[src/rtl/lsu_align_if.sv]
// lsu_align_if -- bundle of every request, response and RAM-port signal of
// the lsu_align load/store alignment stage.
//
// Handshake semantics (all three channels): a transfer happens on a rising
// clock edge where both valid and ready are high. The RAM read-data return
// (t_mem_valid/t_mem_data) has no ready; it is a one-cycle pulse that the
// stage must take when offered.
//
// Modports:
//   slave  : the lsu_align side (drives t_req_ready, i_rsp_*, i_mem_*)
//   master : the environment side (core + RAM)
//
// Parameter ADDR_W: byte-address width of the RAM port (log2(depth)+2).
interface lsu_align_if #(
  parameter int ADDR_W = 15
);
  // core request
  logic                t_req_valid;
  logic                t_req_ready;
  logic                t_req_we;
  logic [2:0]          t_req_funct3;
  logic [31:0]         t_req_addr;
  logic [31:0]         t_req_wdata;
  // core response
  logic                i_rsp_valid;
  logic                i_rsp_ready;
  logic [31:0]         i_rsp_data;
  logic                i_rsp_err;
  // RAM request
  logic                i_mem_valid;
  logic                i_mem_ready;
  logic                i_mem_we;
  logic [ADDR_W-1:0]   i_mem_addr;
  logic [3:0][7:0]     i_mem_data;
  logic [3:0]          i_mem_mask;
  // RAM read return
  logic                t_mem_valid;
  logic [3:0][7:0]     t_mem_data;

  modport slave (
    input  t_req_valid, t_req_we, t_req_funct3, t_req_addr, t_req_wdata,
    output t_req_ready,
    output i_rsp_valid, i_rsp_data, i_rsp_err,
    input  i_rsp_ready,
    output i_mem_valid, i_mem_we, i_mem_addr, i_mem_data, i_mem_mask,
    input  i_mem_ready,
    input  t_mem_valid, t_mem_data
  );

  modport master (
    output t_req_valid, t_req_we, t_req_funct3, t_req_addr, t_req_wdata,
    input  t_req_ready,
    input  i_rsp_valid, i_rsp_data, i_rsp_err,
    output i_rsp_ready,
    input  i_mem_valid, i_mem_we, i_mem_addr, i_mem_data, i_mem_mask,
    output i_mem_ready,
    output t_mem_valid, t_mem_data
  );
endinterface

[src/rtl/lsu_align.sv]
// lsu_align -- load/store alignment stage between execute and one port of a
// byte-addressable 32-bit data RAM. Turns LB/LH/LW/LBU/LHU/SB/SH/SW into a
// RAM access with lane-replicated write data and byte mask, and extends the
// returned read data. At most one access is outstanding; the response is
// buffered because the RAM return cannot be stalled.
//
// Ports:
//   clk        clock
//   rstf       asynchronous active-low reset
//   bus        lsu_align_if.slave (request, response, RAM port)
//   dbg_state  current FSM state: 0 = IDLE, 1 = RD_WAIT, 2 = RSP
//
// Optional feature: define LSU_MISALIGN_TRAP_EN to reject misaligned
// halfword/word accesses with err = 1. Without it, the low address bits are
// ignored for lane selection (but still passed on i_mem_addr).
module lsu_align #(
  parameter int ADDR_W = 15
) (
  input  logic          clk,
  input  logic          rstf,
  lsu_align_if.slave    bus,
  output logic [1:0]    dbg_state
);

  typedef enum logic [1:0] {
    IDLE    = 2'd0,
    RD_WAIT = 2'd1,
    RSP     = 2'd2
  } state_t;

  state_t      state, state_nxt;

  logic [31:0] rsp_data, rsp_data_nxt;
  logic        rsp_err, rsp_err_nxt;
  logic        rsp_load;
  logic [2:0]  ld_funct3;
  logic [1:0]  ld_off;
  logic        ld_cap;

  logic        illegal, misalign, reject;
  logic [31:0] st_data;
  logic [3:0]  st_mask;
  logic [7:0]  ld_byte;
  logic [15:0] ld_half;
  logic [31:0] ld_ext;

  // Request decode: reject is evaluated from the raw request so that
  // rejects can be accepted even while the RAM port is not ready.
  always_comb begin
    if (bus.t_req_we) begin
      illegal = (bus.t_req_funct3 > 3'd2);
    end else begin
      illegal = (bus.t_req_funct3 == 3'b011) || (bus.t_req_funct3[2:1] == 2'b11);
    end
`ifdef LSU_MISALIGN_TRAP_EN
    misalign = ((bus.t_req_funct3[1:0] == 2'b01) && bus.t_req_addr[0]) ||
               ((bus.t_req_funct3[1:0] == 2'b10) && (bus.t_req_addr[1:0] != 2'b00));
`else
    misalign = 1'b0;
`endif
    reject = illegal | misalign;
  end

  // Store lane placement: data is replicated so the mask alone picks lanes.
  always_comb begin
    st_data = bus.t_req_wdata;
    st_mask = 4'b1111;
    case (bus.t_req_funct3[1:0])
      2'b00: begin
        st_data = {4{bus.t_req_wdata[7:0]}};
        st_mask = 4'b0001 << bus.t_req_addr[1:0];
      end
      2'b01: begin
        st_data = {2{bus.t_req_wdata[15:0]}};
        st_mask = bus.t_req_addr[1] ? 4'b1100 : 4'b0011;
      end
      default: ;
    endcase
  end

  // Load extraction from the captured offset and funct3.
  always_comb begin
    ld_byte = bus.t_mem_data[ld_off];
    ld_half = ld_off[1] ? {bus.t_mem_data[3], bus.t_mem_data[2]}
                        : {bus.t_mem_data[1], bus.t_mem_data[0]};
    case (ld_funct3)
      3'b000:  ld_ext = {{24{ld_byte[7]}}, ld_byte};
      3'b001:  ld_ext = {{16{ld_half[15]}}, ld_half};
      3'b100:  ld_ext = {24'd0, ld_byte};
      3'b101:  ld_ext = {16'd0, ld_half};
      default: ld_ext = bus.t_mem_data;
    endcase
  end

  // RAM request fields follow the core request; only valid is gated.
  assign bus.i_mem_we   = bus.t_req_we;
  assign bus.i_mem_addr = bus.t_req_addr[ADDR_W-1:0];
  assign bus.i_mem_data = st_data;
  assign bus.i_mem_mask = bus.t_req_we ? st_mask : 4'b0000;

  assign bus.i_rsp_valid = (state == RSP);
  assign bus.i_rsp_data  = rsp_data;
  assign bus.i_rsp_err   = rsp_err;
  assign dbg_state       = state;

  always_ff @(posedge clk or negedge rstf) begin
    if (!rstf) state <= IDLE;
    else       state <= state_nxt;
  end

  always_comb begin
    state_nxt       = state;
    bus.t_req_ready = 1'b0;
    bus.i_mem_valid = 1'b0;
    rsp_load        = 1'b0;
    rsp_data_nxt    = 32'd0;
    rsp_err_nxt     = 1'b0;
    ld_cap          = 1'b0;
    case (state)
      IDLE: begin
        bus.t_req_ready = bus.i_mem_ready | reject;
        bus.i_mem_valid = bus.t_req_valid & ~reject;
        if (bus.t_req_valid && bus.t_req_ready) begin
          if (reject) begin
            state_nxt   = RSP;
            rsp_load    = 1'b1;
            rsp_err_nxt = 1'b1;
          end else if (bus.t_req_we) begin
            state_nxt = RSP;
            rsp_load  = 1'b1;
          end else begin
            state_nxt = RD_WAIT;
            ld_cap    = 1'b1;
          end
        end
      end
      RD_WAIT: begin
        if (bus.t_mem_valid) begin
          state_nxt    = RSP;
          rsp_load     = 1'b1;
          rsp_data_nxt = ld_ext;
        end
      end
      RSP: begin
        if (bus.i_rsp_ready) state_nxt = IDLE;
      end
      default: state_nxt = IDLE;
    endcase
  end

  always_ff @(posedge clk or negedge rstf) begin
    if (!rstf) begin
      rsp_data  <= 32'd0;
      rsp_err   <= 1'b0;
      ld_funct3 <= 3'd0;
      ld_off    <= 2'd0;
    end else begin
      if (ld_cap) begin
        ld_funct3 <= bus.t_req_funct3;
        ld_off    <= bus.t_req_addr[1:0];
      end
      if (rsp_load) begin
        rsp_data <= rsp_data_nxt;
        rsp_err  <= rsp_err_nxt;
      end
    end
  end

endmodule
[src/flat_wrapper.sv]
// flat-port wrapper written by rule: the top's interface ports become plain ports
module lsu_align_flat 
#(
  parameter int ADDR_W = 15
)
  (clk, rstf, dbg_state, bus_t_req_valid, bus_t_req_we, bus_t_req_funct3, bus_t_req_addr, bus_t_req_wdata, bus_t_req_ready, bus_i_rsp_valid, bus_i_rsp_data, bus_i_rsp_err, bus_i_rsp_ready, bus_i_mem_valid, bus_i_mem_we, bus_i_mem_addr, bus_i_mem_data, bus_i_mem_mask, bus_i_mem_ready, bus_t_mem_valid, bus_t_mem_data);
  lsu_align_if #(.ADDR_W(ADDR_W)) bus_i ();
  input  logic clk;
  input  logic rstf;
  output logic [1:0] dbg_state;
  input wire logic [$bits(bus_i.t_req_valid)-1:0] bus_t_req_valid;
  input wire logic [$bits(bus_i.t_req_we)-1:0] bus_t_req_we;
  input wire logic [$bits(bus_i.t_req_funct3)-1:0] bus_t_req_funct3;
  input wire logic [$bits(bus_i.t_req_addr)-1:0] bus_t_req_addr;
  input wire logic [$bits(bus_i.t_req_wdata)-1:0] bus_t_req_wdata;
  output wire logic [$bits(bus_i.t_req_ready)-1:0] bus_t_req_ready;
  output wire logic [$bits(bus_i.i_rsp_valid)-1:0] bus_i_rsp_valid;
  output wire logic [$bits(bus_i.i_rsp_data)-1:0] bus_i_rsp_data;
  output wire logic [$bits(bus_i.i_rsp_err)-1:0] bus_i_rsp_err;
  input wire logic [$bits(bus_i.i_rsp_ready)-1:0] bus_i_rsp_ready;
  output wire logic [$bits(bus_i.i_mem_valid)-1:0] bus_i_mem_valid;
  output wire logic [$bits(bus_i.i_mem_we)-1:0] bus_i_mem_we;
  output wire logic [$bits(bus_i.i_mem_addr)-1:0] bus_i_mem_addr;
  output wire logic [$bits(bus_i.i_mem_data)-1:0] bus_i_mem_data;
  output wire logic [$bits(bus_i.i_mem_mask)-1:0] bus_i_mem_mask;
  input wire logic [$bits(bus_i.i_mem_ready)-1:0] bus_i_mem_ready;
  input wire logic [$bits(bus_i.t_mem_valid)-1:0] bus_t_mem_valid;
  input wire logic [$bits(bus_i.t_mem_data)-1:0] bus_t_mem_data;
  assign bus_i.t_req_valid = bus_t_req_valid;
  assign bus_i.t_req_we = bus_t_req_we;
  assign bus_i.t_req_funct3 = bus_t_req_funct3;
  assign bus_i.t_req_addr = bus_t_req_addr;
  assign bus_i.t_req_wdata = bus_t_req_wdata;
  assign bus_t_req_ready = bus_i.t_req_ready;
  assign bus_i_rsp_valid = bus_i.i_rsp_valid;
  assign bus_i_rsp_data = bus_i.i_rsp_data;
  assign bus_i_rsp_err = bus_i.i_rsp_err;
  assign bus_i.i_rsp_ready = bus_i_rsp_ready;
  assign bus_i_mem_valid = bus_i.i_mem_valid;
  assign bus_i_mem_we = bus_i.i_mem_we;
  assign bus_i_mem_addr = bus_i.i_mem_addr;
  assign bus_i_mem_data = bus_i.i_mem_data;
  assign bus_i_mem_mask = bus_i.i_mem_mask;
  assign bus_i.i_mem_ready = bus_i_mem_ready;
  assign bus_i.t_mem_valid = bus_t_mem_valid;
  assign bus_i.t_mem_data = bus_t_mem_data;
  lsu_align #(.ADDR_W(ADDR_W)) u_core (.clk(clk), .rstf(rstf), .bus(bus_i), .dbg_state(dbg_state));
endmodule
[config.mk]
export PLATFORM = asap7
export DESIGN_NAME = lsu_align_flat
export DESIGN_NICKNAME = d
export VERILOG_FILES = /design/src/rtl/lsu_align_if.sv /design/src/rtl/lsu_align.sv /design/src/flat_wrapper.sv
export SDC_FILE = /design/constraint.sdc
export NUM_CORES = 1
export LEC_CHECK = 0
export BUFFER_PORTS_ARGS = -buffer_cell BUFx4_ASAP7_75t_R
export CAP_MARGIN = 25
export CELL_PAD_IN_SITES_DETAIL_PLACEMENT = 1
export CELL_PAD_IN_SITES_GLOBAL_PLACEMENT = 1
export CORE_MARGIN = 3
export CORE_UTILIZATION = 31
export CORNER = WC
export CTS_CLUSTER_SIZE = 28
export DETAILED_ROUTE_END_ITERATION = 8
export MAX_ROUTING_LAYER = M5
export PLACE_DENSITY = 0.79
export SYNTH_ARGS = -nofsm -noshare
export SYNTH_HDL_FRONTEND = slang
export SYNTH_SLANG_ARGS = --single-unit
[constraint.sdc]
# times in ps, capacitances in fF
create_clock -name clk -period 400 [get_ports clk]
set_input_delay 100 -clock clk [delete_from_list [all_inputs] [get_ports clk]]
set_output_delay 100 -clock clk [all_outputs]
set_load 1 [all_outputs]
Word level (Yosys, flattened, before mapping)
Cells that the tools add are included.

operators by class
  eq/ne operators = 11
  div/mod/pow operators = 0
  $mul = 0
  $lt $le $gt $ge = 2
  bitwise logic cells = 3
  muxes and demuxes = 31
  $add $sub $neg = 0
  reductions and logical operators = 6
  shift-type cells = 1

operators by type and width
  operator             number
  $pmux 32 s4          1
  $mux 32              2
  $pmux 32 s2          1
  $bmux 8 s2           1
  $mux 16              1
  $mux 1               14
  $mux 2               5
  $mux 4               2
  $mux 8               1
  $pmux 4 s2           1
  $eq 3x3->1 const B   2
  $pmux 2 s3           1
  $eq 2x1->1 const B   2
  $eq 2x2->1 const B   2
  $logic_not 2->1      2
  $ne 2x1->1 const B   2
  $shl 1x2->4 const A  1
  $eq 3x1->1 const B   1
  $eq 3x2->1 const B   1
  $gt 3x2->1 const B   1
  $logic_not 3->1      1
  $lt 2x3->1 const B   1
  $reduce_and 3->1     1
  $ne 2x2->1 const B   1
  6 further kinds      6

storage, ports and cells
  ROM bits = 0
  memory bits (writable) = 0
  word-level logic and storage cells = 59
  memories = 0
  input bits = 106
  register bits = 40
  bits in latches = 0

Depth between registers and ports, before layout
Gate-level depths: netlist (run 1).

  depth after elaboration = 7
  depth in mapped cells = 7
  gate-level depth less buffers = 5

Least setup slack after synthesis (run 1)
Ideal clock, no wire load.

  path type = register to register
  from = reg u_core.ld_off[1]
  to = reg u_core.rsp_data[15], in the netlist u_core.bus.i_rsp_data[15]
  setup time = 33.3 ps
  arrival = 373.2 ps
  buffers on the path = 3
  slack = -6.4 ps
  cell stages (with the launch flop) = 8
  clock period less this slack = 406.4 ps
  cells stage by stage = DFFASRHQNx1 -> BUFx6f -> OA211x2 -> OA31x2 -> BUFx3 -> NAND2x1 -> AO32x1 -> BUFx2

on the way
  word-level cells in the longest chain between the ends = 5
  elaborated cells between the ends (all ways) = 6
  classes of those cells = mux (6)

ends and longest elaborated chain
  item                          line              text
  start, declared               lsu_align.sv:37   logic [1:0] ld_off;
  start signal, assigned        lsu_align.sv:160  ld_off <= bus.t_req_addr[1:0];
  $bmux 8 s2                    lsu_align.sv:83   ld_byte = bus.t_mem_data[ld_off];
  $mux 8 (not written as such)  lsu_align.sv:83
  $pmux 32 s4 (*)               lsu_align.sv:86   case (ld_funct3)
  $mux 32 (*)                   lsu_align.sv:138  if (bus.t_mem_valid) begin
  $mux 32 (*)                   lsu_align.sv:119  case (state)
  end signal, assigned          lsu_align.sv:163  rsp_data <= rsp_data_nxt;
  end, declared                 lsu_align.sv:33   logic [31:0] rsp_data, rsp_data_nxt;

Every way passes the cells marked *; elsewhere a longest branch is shown, timed or not. The select of a mux whose other input is x is not followed.
A chain may end at the register's enable or synchronous reset.

Worst setup path after layout (run 1)
  from = reg u_core.state[0], in the netlist u_core.dbg_state[0]
  to = out bus_t_req_ready

on the way
  word-level cells in the longest chain between the ends = 2

ends and longest elaborated chain
  item                    line                text
  start, declared         lsu_align.sv:31     state_t state, state_nxt;
  start signal, assigned  lsu_align.sv:108    else state <= state_nxt;
  $logic_not 2->1         lsu_align.sv:119
  $mux 1                  lsu_align.sv:119
  end, declared           flat_wrapper.sv:16  output wire logic [$bits(bus_i.t_req_ready)-1:0] bus_t_req_ready;

No other way between the ends.

==> results of run 1 <==
==> logic make-up after synthesis <==
group                  Yosys count
other                            1
buffers and inverters          111
AND/OR/NAND/NOR                 99
AO/OA/AOI/OAI                  127
flip-flops                      40
==> worst max-delay path, cell delays in order, from the launching register on <==
cell and delay (ps):
DFFASRHQNx1 114, BUFx3 41, OA211x2 55, BUFx6f 28
==> sequential cells by signal, indices dropped and copies added (netlist names) <==
signal / flops
u_core.ld_off: 2
u_core.bus.i_rsp_err: 1
u_core.bus.i_rsp_data: 32
u_core.ld_funct3: 3
u_core.dbg_state: 2
==> synth_stat cells (2+ instances only) <==
cell,number,area share [%]
OA211x2,6,1.5
BUFx3,4,0.76
BUFx6f,2,0.64
AND2x2,29,5.5
AOI21x1,4,1.0
BUFx2,51,8.1
NAND2x1,42,8.0
OR3x1,3,0.57
AO32x1,10,2.5
OAI21x1,8,2.0
AND3x1,12,2.3
INVx1,52,5.0
AO21x1,42,8.0
AOI221x1,16,7.1
DFFASRHQNx1,40,33
OA21x2,32,7.1
OR2x2,9,1.7
AO221x1,7,2.2
NOR2x1,2,0.38
==> power breakdown <==
group          leakage (nW)  switching, W  total [W]  internal [W]
Clock                  14.4     0.0000327  0.0000591     0.0000264
Sequential             80.2     0.0000101  0.0000945     0.0000844
Combinational           730     0.0000786   0.000177     0.0000981
==> layout make-up <==
type,instances,share of cell area (%)
clock inverters,2,0.265
well taps,88,3.89
flip-flops and latches,40,23.0
clock buffers,6,1.04
multi-input cells,226,36.1
inverters,53,3.60
repair buffers,187,29.5
tie cells,40,2.65
==> through the flow <==
stage	total power [W]	std cells	setup TNS, ps
after CTS	0.000331	638	-38.4
after detailed placement	0.000268	623	-348
final	0.000331	642	-32.5
after global routing	0.000346	642	-136
after floorplan	0.000205	417	0
after global placement	0.000266	623	-259
==> per-layer routing <==
| layer | GRT usage (%) | up-vias | wire length (µm) |
|---|---|---|---|
| M7 | - | - | 0 |
| M6 | - | 0 | 0 |
| M5 | 2.09 | 0 | 97 |
| M4 | 5.88 | 91 | 308 |
| M3 | 10.6 | 250 | 695 |
| M2 | 10.7 | 2164 | 577 |
| M1 | - | 1547 | - |
==> worst paths after layout <==
path,depth (start not counted),slack (ps),to
max,3,-20,bus_t_req_ready
max in group asynchronous,1,319,u_core.bus.i_rsp_data[22]
min reg2reg,1,97,u_core.bus.i_rsp_data[20]
min in group clk,3,62,u_core.bus.i_rsp_data[20]
max reg2reg,6,-0.7,u_core.bus.i_rsp_data[30]
min,1,40,u_core.bus.i_rsp_data[11]
==> repair_timing <==
action,in CTS,in global routing
pin swaps,1,3
gates resized for setup,18,17
cloned,1,2
setup buffers,6,2
endpoints found under the setup margin,45,49
==> layout by cell type, fill, tap and decap left out, drive strengths merged, types with 4 or more instances in the layout <==
cell type  instances
INV               55
OAI21              8
OA21              32
OA211              6
AO32              10
AO221              7
TIEHI             40
AOI21              4
DFFASRHQN         40
AOI221            16
AND2              30
OR2                9
BUF              193
NAND2             42
AND3              12
AO21              42
==> reports/results.ini, run 1 <==
[critical_path]
startpoint_type=flip-flop
endpoint_kind=primary output
crit_type=reg2out
cp.required_ps=300
timing.rr.start=u_core.ld_off[1]
worstPathArrival_ps=320
cp-startpoint=u_core.dbg_state[0]
crit_fanout=4

[die]
start_util_pct=31.9
coreArea_um2=144
io_pins=196
dieArea_um2=329
fp.dieW_um=18.2
num_rows=44
die_h_um=18.2

[route]
drt_wl_total_mm=1.68
ant_nets=0
drc=0
drt_iter0_drc=88
via_count=4052
viasPerCell=6.31
wl_per_cell_um=2.62
drt_pass1_iterations=4

[clock_network]
clk_pin_slew_ps=37
cts_tree=built
clk_latency_ps=82
root_buffer=BUFx4
cts_made_buffers=5
clk_path_buf_depth=2
h-tree-depth=2
cts_num_sinks=40
ctsHoldBuffers=0

[status]
status=finished, violations left
violations=negative setup slack

[yosys]
synth-simple-area-share_pct=19.2
synth_cell_types=26
synthCells=378
synth_compound_area_share_pct=32.4
synth_xor_area_share_pct=0
synth_top_flop_cell=DFFASRHQNx1
syn_area_per_cell_um2=0.121
synth_comb_area_leader=compound AO/OA/AOI/OAI gates
synthArstFlopShare_pct=100
synthAdderAreaFrac_pct=0
synth_seq_area_share_pct=33.1
synth-seq-cells=40
yosysWarnings=1
syn_area_um2=45.8

[sta]
fin_skew_ps=5.17
setup_violations=3
fmax_mhz=2380
holdWs_ps=39.8
timing.final.ws_setup_ps=-19.9
fin_crit_ps=420
worstMarginPinSlew_ps=145
slew_viol_final=0
max_slew_margin_pct=54.6
hold_violations=0
rsz0062_at_grt=yes
final_min_period_over_clock_period_pct=105

[global_routing]
grt_overflow=0
grt_pass1_wl_mm=2.38
grt_pass1_vias=4059
grt_max_degree=41
grt_usage_pct=7.69

[worst_hold_path]
hp-class=in2async

[job]
maxCapViolCount=0

[cells_and_area]
ff_latch_area_um2=15.2
areaGrowthSynthToFinish_pct=44.0
multi_input_area_um2=23.8
antennaDiodeCount=0
nFillCells=964
final_area_um2=65.9
final_nets=659
layout-drive-gt1-share_pct=51.1
final_util_pct=45.9

[placed_design]
port_buffers=152
dpl_worst_slack_ps=-19.6
place_hpwl_mm=1.40
routabilityCongestion=0.592
dpl-instance-area_um2=63.1

[power_and_ir_drop]
p_per_area_mw_per_mm2=5020
ir_worst_vdd_mv=1.31
leakage_nw=824

Power figures use the tool's default switching activity.
==> inputs of run 2 (changes only) <==
CELL_PAD_IN_SITES_DETAIL_PLACEMENT = unset   (was 1)
CELL_PAD_IN_SITES_GLOBAL_PLACEMENT = unset   (was 1)
CORE_UTILIZATION = 43   (was 31)
PLACE_DENSITY = 0.8   (was 0.79)
==> run 2 against run 1 <==
  * The run still ends with negative setup slack unresolved
  * Clock skew rose by 2.5 ps
  * Worst setup slack improved by 9.2 ps
  * Fmax rose by 2.3%
  * Routed wire length fell by 9.2%
  * Global-route usage rose by 0.93 points
  * Critical path type unchanged
  * Critical endpoint is now bus_i_mem_valid
==> reports/results.ini, run 2 (same netlist as run 1, synthesis figures left out) <==
[cells_and_area]
layoutNonFillerInstCount=623
final_nets=654
largest_register_ffs=32
final_cell_mix=BUFx4, INVx1, AO21x1, NAND2x1
layout-drive-gt1-share_pct=49.9
final_util_pct=63.2
antennaDiodeCount=0
areaGrowthSynthToFinish_pct=41.6
layout_commonest_cell=BUFx4

[sta]
fin_skew_ps=7.71
fin_crit_ps=411
worstMarginPinSlew_ps=152
max_slew_margin_pct=52.5
fmax_mhz=2440
rsz0062_at_grt=yes
slew_viol_final=0
setup_violations=2
hold_violations=0
timing.final.ws_setup_ps=-10.6
final_min_period_over_clock_period_pct=103

[critical_path]
critical-path-top-delay-family=flip-flops
crit_path_cell_trace=AND3x2, AND2x2, BUFx6f
cp_slowest_cell=DFFASRHQNx1
crit_type=reg2out
worstPathArrival_ps=311
cp.required_ps=300
timing.rr.start=u_core.dbg_state[0]
startpoint_type=flip-flop
crit_fanout=5
crit_path_max_incr_delay_ps=126
endpoint_kind=primary output
cp-startpoint=u_core.dbg_state[1]
cp_num_buf_inv=1

[placed_design]
dpl_worst_slack_ps=-15.5
port_buffers=152
place_inst=606
place_hpwl_mm=1.29
routabilityCongestion=0.603

[power_and_ir_drop]
ir_worst_vdd_mv=2.11
p_per_area_mw_per_mm2=5040
leakage_nw=800

[global_routing]
use_m4_pct=5.27
grt_max_degree=41
grt_overflow=0
grt_usage_pct=8.62
m3_usage_pct=12.2
grt_pass1_vias=3895
use_m2_pct=11.8
top_usage_layer=M3
grt_pass1_wl_mm=2.22

[route]
viasPerCell=6.57
drt_wl_total_mm=1.52
drt_iter0_drc=112
ant_nets=0
via_count=4095
wl_per_cell_um=2.45
drc=0
drt_pass1_iterations=4

[die]
dieArea_um2=266
num_rows=37
die_h_um=16.3
start_util_pct=44.7
io_pins=196
coreArea_um2=102
fp.dieW_um=16.3

[clock_network]
h-tree-depth=2
clk_path_buf_depth=2
ctsHoldBuffers=0
cts_made_buffers=5
root_buffer=BUFx2
cts_num_sinks=40
clk_latency_ps=80
clk_pin_slew_ps=63
cts_tree=built

[worst_hold_path]
hp-class=in2async

[job]
maxCapViolCount=0

[status]
violations=negative setup slack
status=finished, violations left

[run 2: where the power goes]
part           internal [W]  switching (W)
Clock             0.0000240      0.0000307
Combinational     0.0000992      0.0000794
Sequential        0.0000842     0.00000836
Total              0.000207       0.000118
[run 2: metrics by stage]
stage / total power [W] / cell area (µm²) / TNS (ps) / hold WS, ps
global route: 0.000341 / 64.8 / -53.1 / 28.0
detailed placement: 0.000267 / 62.4 / -243 / 95.9
finish: 0.000327 / 64.8 / -21.2 / 27.9
global placement: 0.000265 / 62.4 / -165 / 95.5
floorplan: 0.000205 / 47.5 / 0 / 71.8
CTS: 0.000326 / 64.3 / -20.0 / 36.6
[run 2: worst paths after layout]
| path | to | slack, ps | depth (start not counted) |
|---|---|---|---|
| setup / recovery | bus_i_mem_valid | -11 | 3 |
| hold / removal | u_core.bus.i_rsp_data[2] | 28 | 1 |
| setup reg to reg | u_core.bus.i_rsp_data[27] | 13 | 5 |
| hold reg to reg | u_core.bus.i_rsp_data[25] | 94 | 1 |
| max in group asynchronous | u_core.ld_funct3[1] | 313 | 1 |
| min in group clk | u_core.bus.i_rsp_data[19] | 54 | 3 |
[run 2: cell type report]
class | instances | area [µm²]
Clock buffer | 7 | 0.714
Tie cell | 40 | 1.75
Inverter | 53 | 2.35
Multi-Input combinational cell | 226 | 23.8
Fill cell | 569 | 37.7
Sequential cell | 40 | 15.2
Tap cell | 74 | 2.16
Clock inverter | 1 | 0.0729
Timing Repair Buffer | 182 | 18.8
[run 2: layer usage]
| metal | routed length, µm | part of all wire, % |
|---|---|---|
| M7 | 0 | 0 |
| M3 | 670 | 44 |
| M2 | 454 | 30 |
| M6 | 0 | 0 |
| M5 | 144 | 9.4 |
| M4 | 255 | 17 |
[run 2: timing repair]
action,CTS,global route
pin swaps,3,6
setup buffers,7,1
gates cloned,1,0
endpoints found under the setup margin,37,24
resized for setup,17,10
==> inputs of run 3 (changes only) <==
CTS_BUF_LIST = BUFx8_ASAP7_75t_R BUFx16f_ASAP7_75t_R   (was unset)
==> run 3 against run 2 <==
  * The run now ends clean
  * Critical path depth up 3
  * Clock-buffer cell count unchanged
  * Routed wire length increased by 0.26%
  * Sequential cell count did not move
  * Worst setup slack better by 14 ps
  * Highest routed layer unchanged
  * Cell count grew 0.16%
  * First-iteration DRC count rose by 21%
  * Sequential share of layout area down 0.13 points
  * Fmax rose by 3.5%
==> reports/results.ini, run 3 (same netlist as run 1, synthesis figures left out) <==
[status]
status=complete, no violations

[placed_design]
routabilityCongestion=0.603
place_hpwl_mm=1.29
port_buffers=152

[sta]
rsz0062_at_grt=yes
fmax_mhz=2520
setup_violations=0
hold_violations=0
slew_viol_final=0
final_min_period_over_clock_period_pct=99.2
worstMarginPinSlew_ps=149
fin_crit_ps=397
max_slew_margin_pct=53.5
fin_skew_ps=3.13

[cells_and_area]
antennaDiodeCount=0
layout-drive-gt1-share_pct=50.0
final_nets=655
largest_register_ffs=32
final_util_pct=63.6
layout_commonest_cell=BUFx4
areaGrowthSynthToFinish_pct=42.4
nFillCells=556
final_cell_mix=BUFx4, INVx1, AO21x1, NAND2x1

[route]
ant_nets=0
drt_iter0_drc=136
drt_wl_total_mm=1.53
wl_per_cell_um=2.45
m4_wirelength_um=250
viasPerCell=6.49
drt_pass1_iterations=4
via_count=4051
drc=0
wl_m2_um=466
wl_m3_um=668

[power_and_ir_drop]
power.total_w=0.000350
leakage_nw=810
ir_worst_vdd_mv=2.73
p_per_area_mw_per_mm2=5370

[job]
maxCapViolCount=0

[global_routing]
grt_max_degree=41
grt_usage_pct=8.60
grt_pass1_wl_mm=2.21
grt_overflow=0
grt_pass1_vias=3868

[critical_path]
startpoint_type=flip-flop
crit_type=reg2reg
crit_fanout=10
reg2reg_slack_ps=3
cp.required_ps=433
endpoint_kind=flip-flop
worstPathArrival_ps=430
r2r-end=u_core.bus.i_rsp_data[30]
reg2reg_depth=6
timing.rr.start=u_core.ld_off[1]

[worst_hold_path]
hp-class=in2async

[clock_network]
root_buffer=BUFx8
cts_made_buffers=5
clk_pin_slew_ps=24
clk_path_buf_depth=2
ctsHoldBuffers=0
h-tree-depth=2
cts_num_sinks=40
clk_latency_ps=68
cts_tree=built

[die]
start_util_pct=44.7
die_h_um=16.3
coreArea_um2=102
num_rows=37
fp.dieW_um=16.3
dieArea_um2=266
io_pins=196

## run 3: changes by cell type in the layout (fill, tap and decap cells not counted), moves of 2 or more
cell / before / now
AND2x2: 27 / 29
BUFx2: 19 / 13
AND2x4: 3 / 1
BUFx8: 2 / 7
BUFx3: 7 / 9
BUFx4: 149 / 147
BUFx4f: 0 / 4
## run 3: area by class of cell
class,instances,area (µm²),area share (%)
repair buffers,183,18.7,28.8
clock inverters,1,0.0729,0.112
well taps,74,2.16,3.31
inverters,53,2.35,3.60
flip-flops and latches,40,15.2,23.3
multi-input cells,226,23.7,36.4
tie cells,40,1.75,2.68
clock buffers,7,1.22,1.88
## run 3: worst max path at each step
stage,from,to,slack [ps],cells past startpoint
2_1_floorplan,u_core.ld_funct3[0],u_core.bus.i_rsp_data[30],1,7
3_3_place_gp,bus_t_req_funct3[0],bus_t_req_ready,-16,5
3_5_place_dp,bus_t_req_funct3[0],bus_t_req_ready,-16,5
4_1_cts,bus_t_req_funct3[1],bus_i_mem_data[12],-9,5
5_1_grt,u_core.dbg_state[1],bus_i_mem_valid,-4,3
6_report,u_core.ld_off[1],u_core.bus.i_rsp_data[30],3,6
## run 3: critical path, stage by stage, from the launching register on
cell,delay (ps)
DFFASRHQNx1,122
BUFx3,47
OA211x2,49
AO21x1,36
OA21x2,43
BUFx6f,35
AOI221x1,28
## run 3: metrics by stage
| stage | setup slack (ps) | instance area [µm²] | std cells | hold WS (ps) | TNS (ps) |
|---|---|---|---|---|---|
| finish | 3.31 | 65.2 | 624 | 56.7 | 0 |
| detailed placement | -15.5 | 62.4 | 606 | 95.9 | -243 |
| global placement | -16.5 | 62.4 | 606 | 95.5 | -165 |
| floorplan | 1.39 | 47.5 | 417 | 71.8 | 0 |
| CTS | -9.47 | 64.2 | 618 | 61.2 | -121 |
| global route | -4.33 | 65.2 | 624 | 58.9 | -6.67 |
## run 3: report_power, final
group	switching [W]	internal, W
clock	0.0000320	0.0000471
combinational	0.0000779	0.0000976
sequential	0.00000965	0.0000849
total	0.000120	0.000230
## run 3: timing repair
action | in CTS | in global routing
gates cloned | 0 | 1
resized for setup | 7 | 15
pin swaps | 2 | 2
setup buffers | 4 | 5
endpoints found under the setup margin | 26 | 52
## run 3: layer usage
metal	part of all wire (%)	vias to the layer above	global-route usage [%]
M3	44	285	12.1
M5	9.4	0	3.60
M6	0	0	-
M4	16	125	5.22
M2	30	2102	11.8
M7	0	-	-
M1	-	1539	-
